File: config.mk
export PLATFORM = asap7
export DESIGN_NAME = ps2_host_tx
export DESIGN_NICKNAME = d
export VERILOG_FILES = /design/src/rtl/ps2_pkg.sv /design/src/rtl/ps2_line_sync.sv /design/src/rtl/ps2_host_tx.sv
export SDC_FILE = /design/constraint.sdc
export NUM_CORES = 1
export LEC_CHECK = 0
export BUFFER_PORTS_ARGS = -buffer_cell BUFx2_ASAP7_75t_R
export CAP_MARGIN = 5
export CORE_UTILIZATION = 35
export CORNER = BC
export DETAILED_ROUTE_END_ITERATION = 8
export PLACE_DENSITY_LB_ADDON = 0.2
export SLEW_MARGIN = 20
export SYNTH_ARGS = -nofsm -noshare
export SYNTH_HDL_FRONTEND = slang
export SYNTH_HIERARCHICAL = 1
export SYNTH_MINIMUM_KEEP_SIZE = 0
export SYNTH_SLANG_ARGS = --single-unit
File: constraint.sdc
# times in ps, capacitances in fF
create_clock -name clock -period 360 [get_ports clock]
set_clock_uncertainty 10 [all_clocks]
set_input_delay 72 -clock clock [delete_from_list [all_inputs] [get_ports clock]]
set_output_delay 72 -clock clock [all_outputs]
set_load 2 [all_outputs]
File: src/rtl/ps2_pkg.sv
// ps2_pkg
//   Shared definitions for the PS/2 host transmitter and receiver:
//   - ps2_tx_state_e : host-to-device transmitter states
//   - PS2_CMD_* / PS2_RESP_ACK : common keyboard command and response bytes
//   - PS2_BIT_PARITY / PS2_BIT_STOP : frame positions counted in device
//     falling edges (data bits occupy edges 1..8)
//   - ps2_odd_parity() : odd parity over one byte
package ps2_pkg;

  typedef enum logic [2:0] {
    ST_IDLE,
    ST_INHIBIT,
    ST_REQUEST,
    ST_SHIFT,
    ST_ACK,
    ST_WAIT_IDLE
  } ps2_tx_state_e;

  localparam logic [7:0] PS2_CMD_SET_LEDS = 8'hED;
  localparam logic [7:0] PS2_CMD_ECHO     = 8'hEE;
  localparam logic [7:0] PS2_CMD_RESET    = 8'hFF;
  localparam logic [7:0] PS2_RESP_ACK     = 8'hFA;

  localparam int unsigned PS2_BIT_PARITY = 9;
  localparam int unsigned PS2_BIT_STOP   = 10;

  // Odd parity: the nine bits data+parity always hold an odd number of ones.
  function automatic logic ps2_odd_parity(input logic [7:0] data);
    return ~^data;
  endfunction

endpackage

File: src/rtl/ps2_line_sync.sv
// ps2_line_sync
//   Brings the asynchronous PS/2 clock and data pads into the system clock
//   domain and flags falling edges of the PS/2 clock.
//   Ports:
//     clock      in   system clock
//     reset      in   synchronous, active-high
//     clock_pad  in   raw PS/2 clock pad
//     data_pad   in   raw PS/2 data pad
//     clock_sync out  synchronized PS/2 clock
//     data_sync  out  synchronized PS/2 data
//     clock_fall out  high for one cycle after a synchronized clock 1->0
module ps2_line_sync (
  input  logic clock,
  input  logic reset,
  input  logic clock_pad,
  input  logic data_pad,
  output logic clock_sync,
  output logic data_sync,
  output logic clock_fall
);

  logic clock_meta;
  logic data_meta;
  logic clock_prev;

  // Idle PS/2 lines are pulled high, so the chain resets to 1 to avoid a
  // spurious falling edge coming out of reset.
  always_ff @(posedge clock) begin
    // NOTE: non-blocking assignments make every flop sample the previous
    // stage's old value, which is what turns this into a shift chain.
    if (reset) begin
      clock_meta <= 1'b1;
      clock_sync <= 1'b1;
      clock_prev <= 1'b1;
      data_meta  <= 1'b1;
      data_sync  <= 1'b1;
    end else begin
      clock_meta <= clock_pad;
      clock_sync <= clock_meta;
      clock_prev <= clock_sync;
      data_meta  <= data_pad;
      data_sync  <= data_meta;
    end
  end

  assign clock_fall = clock_prev & ~clock_sync;

endmodule

File: src/rtl/ps2_host_tx.sv
// ps2_host_tx
//   Host-to-device PS/2 transmitter. Inhibits the bus, issues request-to-send,
//   shifts one command byte plus odd parity out on device-generated clock
//   falling edges, then samples the device acknowledge bit.
//   Ports:
//     clock, reset            system clock, synchronous active-high reset
//     tx_data, tx_valid       command byte and request; taken when tx_ready=1
//     tx_ready                high only in IDLE
//     ps2_clock_in/data_in    raw pads (asynchronous)
//     ps2_clock_oe/data_oe    1 = pull the open-drain line low
//     busy                    high in every state except IDLE
//     done, nack              one-cycle completion pulse; nack=1 if no ack
//     timeout                 one-cycle pulse on watchdog abort
//   Configuration:
//     PS2_TX_TIMEOUT_EN  enables the watchdog that aborts a transfer when the
//                        device stops clocking; without it timeout is 0 and a
//                        silent device stalls the block until reset.
module ps2_host_tx
  import ps2_pkg::*;
#(
  parameter int unsigned INHIBIT_CYCLES = 5000,
  parameter int unsigned REQ_CYCLES     = 16,
  parameter int unsigned TIMEOUT_CYCLES = 750000
) (
  input  logic       clock,
  input  logic       reset,
  input  logic [7:0] tx_data,
  input  logic       tx_valid,
  output logic       tx_ready,
  input  logic       ps2_clock_in,
  input  logic       ps2_data_in,
  output logic       ps2_clock_oe,
  output logic       ps2_data_oe,
  output logic       busy,
  output logic       done,
  output logic       nack,
  output logic       timeout
);

  localparam int unsigned DLY_MAX = (INHIBIT_CYCLES > REQ_CYCLES) ? INHIBIT_CYCLES : REQ_CYCLES;
  localparam int unsigned DLY_W   = $clog2(DLY_MAX + 1);

  ps2_tx_state_e             state;
  logic [DLY_W-1:0]          dly_cnt;
  logic [3:0]                edge_cnt;   // device falling edges seen in SHIFT
  logic [3:0]                edge_num;   // number of the edge being handled now
  logic [PS2_BIT_PARITY-1:0] frame;      // {parity, data[7:0]}, LSB sent first
  logic                      clock_sync;
  logic                      data_sync;
  logic                      clock_fall;

  ps2_line_sync u_sync (
    .clock      (clock),
    .reset      (reset),
    .clock_pad  (ps2_clock_in),
    .data_pad   (ps2_data_in),
    .clock_sync (clock_sync),
    .data_sync  (data_sync),
    .clock_fall (clock_fall)
  );

  assign edge_num = edge_cnt + 4'd1;

`ifdef PS2_TX_TIMEOUT_EN
  localparam int unsigned WD_W = $clog2(TIMEOUT_CYCLES + 1);
  logic [WD_W-1:0] wd_cnt;
`else
  assign timeout = 1'b0;
`endif

  always_ff @(posedge clock) begin
    if (reset) begin
      state        <= ST_IDLE;
      dly_cnt      <= '0;
      edge_cnt     <= '0;
      frame        <= '0;
      tx_ready     <= 1'b1;
      busy         <= 1'b0;
      ps2_clock_oe <= 1'b0;
      ps2_data_oe  <= 1'b0;
      done         <= 1'b0;
      nack         <= 1'b0;
`ifdef PS2_TX_TIMEOUT_EN
      timeout      <= 1'b0;
      wd_cnt       <= '0;
`endif
    end else begin
      done <= 1'b0;
`ifdef PS2_TX_TIMEOUT_EN
      timeout <= 1'b0;
`endif
      case (state)
        ST_IDLE: begin
          ps2_clock_oe <= 1'b0;
          ps2_data_oe  <= 1'b0;
          if (tx_valid && tx_ready) begin
            frame        <= {ps2_odd_parity(tx_data), tx_data};
            dly_cnt      <= '0;
            ps2_clock_oe <= 1'b1;
            tx_ready     <= 1'b0;
            busy         <= 1'b1;
            state        <= ST_INHIBIT;
          end
        end

        ST_INHIBIT: begin
          if (dly_cnt == DLY_W'(INHIBIT_CYCLES - 1)) begin
            dly_cnt     <= '0;
            ps2_data_oe <= 1'b1;        // start bit
            state       <= ST_REQUEST;
          end else begin
            dly_cnt <= dly_cnt + 1'b1;
          end
        end

        ST_REQUEST: begin
          if (dly_cnt == DLY_W'(REQ_CYCLES - 1)) begin
            ps2_clock_oe <= 1'b0;       // hand the clock to the device
            edge_cnt     <= '0;
            state        <= ST_SHIFT;
          end else begin
            dly_cnt <= dly_cnt + 1'b1;
          end
        end

        ST_SHIFT: begin
          // Updates land right after a falling edge, well before the device
          // samples on the following rising edge.
          if (clock_fall) begin
            edge_cnt <= edge_num;
            if (edge_num == 4'(PS2_BIT_STOP)) begin
              ps2_data_oe <= 1'b0;      // stop bit = released line
              state       <= ST_ACK;
            end else begin
              ps2_data_oe <= ~frame[edge_cnt];
            end
          end
        end

        ST_ACK: begin
          if (clock_fall) begin
            nack  <= data_sync;
            state <= ST_WAIT_IDLE;
          end
        end

        ST_WAIT_IDLE: begin
          if (clock_sync && data_sync) begin
            done     <= 1'b1;
            tx_ready <= 1'b1;
            busy     <= 1'b0;
            state    <= ST_IDLE;
          end
        end

        default: begin
          ps2_clock_oe <= 1'b0;
          ps2_data_oe  <= 1'b0;
          tx_ready     <= 1'b1;
          busy         <= 1'b0;
          state        <= ST_IDLE;
        end
      endcase

`ifdef PS2_TX_TIMEOUT_EN
      // Placed after the case so an abort overrides whatever the state
      // machine scheduled in the same cycle (the last assignment wins).
      if (state inside {ST_SHIFT, ST_ACK, ST_WAIT_IDLE}) begin
        if (clock_fall) begin
          wd_cnt <= '0;
        end else if (wd_cnt == WD_W'(TIMEOUT_CYCLES - 1)) begin
          wd_cnt       <= '0;
          timeout      <= 1'b1;
          done         <= 1'b0;
          ps2_clock_oe <= 1'b0;
          ps2_data_oe  <= 1'b0;
          tx_ready     <= 1'b1;
          busy         <= 1'b0;
          state        <= ST_IDLE;
        end else begin
          wd_cnt <= wd_cnt + 1'b1;
        end
      end else begin
        wd_cnt <= '0;
      end
`endif
    end
  end

endmodule
==> qor.csv <==
stage;metric;value;unit
sta;RSZ-0062 raised after global routing;false;
sta;max frequency;3.95;GHz
cells_and_area;number of fill cells;480;
logic_synthesis;Synth Cell Area;33.5;µm²
cells_and_area;Multi-input gate area;19.3;µm²
detailed_routing;Iteration-0 DRC Markers;81;
setup_path;r2r setup slk;107;ps
logic_synthesis;post-synth top area share;0.349;
power_and_ir_drop;peak supply drop;3.01;mV
cts;Reg clk slew, reported paths;30;ps
logic_synthesis;Mean Syn Cell Area;0.129;µm²
detailed_routing;post-route ant nets;0;
min_path;Worst Hold Class;reg -> reg;
setup_path;buffer and inverter count on the worst path;0;
die;die width;11.8;µm
detailed_routing;WL/cell;1.66;µm
cts;Post-CTS Hold Buffers;0;
cts;root buffer cell;BUFx2;
setup_path;CP max stage delay;77;ps
cells_and_area;most common cell after layout, fill and taps aside;DFFHQNx1;
cells_and_area;fraction of layout cells with a size suffix above 1;0.328;
logic_synthesis;sequential share of the synthesized area;0.349;
cts;total CTS buffers;5;
placed_design;I/O Buffers;18;
global_routing;total gr overflow;0;
cts;Skew-Pair Late Insertion Delay;41;ps
cts;# clock sinks;40;
setup_path;WP data arrival;275;ps
min_path;hold path start;u_sync/clock_meta;
logic_synthesis;Yosys cell types;37;
detailed_routing;Post-route DRC;0;
die;Initial Util;0.364;
detailed_routing;vias per cell;6.45;
sta;Setup-failing EPs final;0;
detailed_routing;DRT Pass-1 Iters;2;
detailed_routing;total wire length;570;µm
setup_path;CP max stage cell;OR4x1;
setup_path;Crit path top cell by count;NAND2x1;
cells_and_area;most frequent cells in the layout;40 x DFFHQNx1, 27 x INVx1, 23 x NAND2x1, 23 x BUFx2;
die;Placeable Area;91.9;µm²
die;Die Span Y;11.8;µm
logic_synthesis;largest area contributor in the netlist;DFFHQNx1;
die;Ports;20;
setup_path;worst r2r dst;frame[4];
detailed_routing;via count;2220;
min_path;Hold Path Sink;u_sync/clock_sync;
cts;Clock Path Buffers;2;
min_path;Hold Path Depth;1;
die;row cnt;35;
logic_synthesis;Syn Nets;273;
cells_and_area;Reg area;11.7;µm²
cells_and_area;Core Util, Final;0.397;
setup_path;data required time of the worst path;382;ps
sta;final hold vios;0;
global_routing;largest net degree at the start of global routing;22;
detailed_routing;DR WL M4;35;µm
setup_path;Critical Path Source Type;register;
setup_path;crit path kind;reg -> reg;
sta;fin crit period;253;ps
setup_path;worst setup path startpoint;state[2];
global_routing;Total GRT Usage;0.0516;
setup_path;critical path's top delay family;simple AND/OR/NAND/NOR gates;
sta;number of max-slew violations in the final report;0;
setup_path;FF-to-FF Start;state[2];
logic_synthesis;most used flip-flop cell after synthesis;DFFHQNx1;
setup_path;R2R depth;4;
die;die area;139;µm²
cts;CTS tree;built;
cts;cts repair resizes;0;
sta;slew at the pin closest to its max-slew limit;131;ps
power_and_ir_drop;total power;579;µW
cells_and_area;Area Overhead vs Synth;8.98;%
power_and_ir_drop;leakage;0.0221;µW
run_status;status;completed;
placed_design;routability congestion estimate;0.523;
logic_synthesis;Synth Register Bits;40;
placed_design;post-DP HPWL;409;µm
cts;Post-CTS Setup Bufs;0;
detailed_routing;Max Used Layer;M5;
global_routing;vias in the first global route;2144;
logic_synthesis;ys async rst share;0;
flow_run;Max-cap violations;0;
logic_synthesis;Synth Instances;260;
sta;setup TNS;0;ps
cts;CTS H-tree depth;2;
sta;Final Cycle Share;0.703;
setup_path;Critical Path End Type;register;
detailed_routing;M3 WL;281;µm
global_routing;first-pass GRT wire length;942;µm
setup_path;worst-path cell chain;NAND2x1 > OR4x1 > NAND2x1 > OA211x2;
setup_path;Max FO, Critical Path;21;
cells_and_area;Antenna Cells;0;
detailed_routing;M2 Wirelength;245;µm
sta;Rel. slew slack;0.592;
logic_synthesis;dominant cells by area after synthesis;DFFHQNx1 35%, OA211x2 6.6%, NAND2x1 6.0%;
cells_and_area;# nets final;286;
power_and_ir_drop;PD cells;15900;nW/µm²
logic_synthesis;YS warnings;33;
## logic make-up (layout without fill, tap and decap cells)
group / after synthesis / count (layout) / share of synthesized area
simple gates: 100 / 100 / 0.292
compound gates: 66 / 66 / 0.233
buf+inv: 42 / 56 / 0.0728
flops: 40 / 40 / 0.349
xor+xnor: 11 / 11 / 0.0527
other cells: 1 / 1 / 0.00131
## through the flow
step / hold WS, ps / instances / setup slack [ps] / cell area, µm²
after floorplan: 23.4 / 260 / 137 / 33.5
after global placement: 23.9 / 336 / 112 / 35.8
after detailed placement: 24.0 / 336 / 110 / 35.8
after CTS: 25.1 / 344 / 109 / 36.5
after global routing: 25.8 / 344 / 96.9 / 36.5
final: 24.6 / 344 / 107 / 36.5
## state kept, by name (all words and copies together) (netlist names), 3 cells and up
name and count:
frame 9, state 3, edge_cnt 4, dly_cnt 13
## power by group
| part | switching, µW | internal, µW | total, µW |
|---|---|---|---|
| Combinational | 134 | 115 | 249 |
| Clock | 61.8 | 29.6 | 91.4 |
| Sequential | 28.1 | 211 | 239 |
## cell type report
| type | count | share of cell area |
|---|---|---|
| Clock buffer | 6 | 0.0132 |
| Clock inverter | 2 | 0.00480 |
| Inverter | 29 | 0.0368 |
| Multi-Input combinational cell | 177 | 0.530 |
| Sequential cell | 40 | 0.320 |
| Tap cell | 70 | 0.0560 |
| Tie cell | 1 | 0.00120 |
| Timing Repair Buffer | 19 | 0.0384 |
## routing by layer
metal,vias up,global-route usage
M3,65,0.104
M1,931,-
M5,0,0.0109
M6,0,0
M4,12,0.0199
M2,1212,0.116
M7,-,0
## synth_stat cells (all sizes together) (3+ instances only)
cell / count
NAND2: 26
OR2: 7
DFFHQN: 40
AO21: 19
OAI21: 7
OR4: 7
AND2: 6
INV: 29
OR3: 14
AOI21: 7
XOR2: 3
OA211: 19
XNOR2: 8
AND5: 6
AND4: 6
OA21: 6
AOI211: 3
BUF: 13
AND3: 13
NOR2: 12
## worst max path at each step
stage	end	slack, ps	depth (start not counted)
2_1_floorplan	dly_cnt[3]	137	5
3_3_place_gp	frame[6]	112	4
3_5_place_dp	frame[0]	110	4
4_1_cts	frame[4]	109	4
5_1_grt	frame[6]	97	4
6_report	frame[4]	107	4
## worst register-to-register path, stage by stage (launching register included)
cell	delay, ps
DFFHQNx1	74
NAND2x1	34
OR4x1	77
NAND2x1	27
OA211x2	22
No activity file was read; power rests on OpenSTA's default activity.
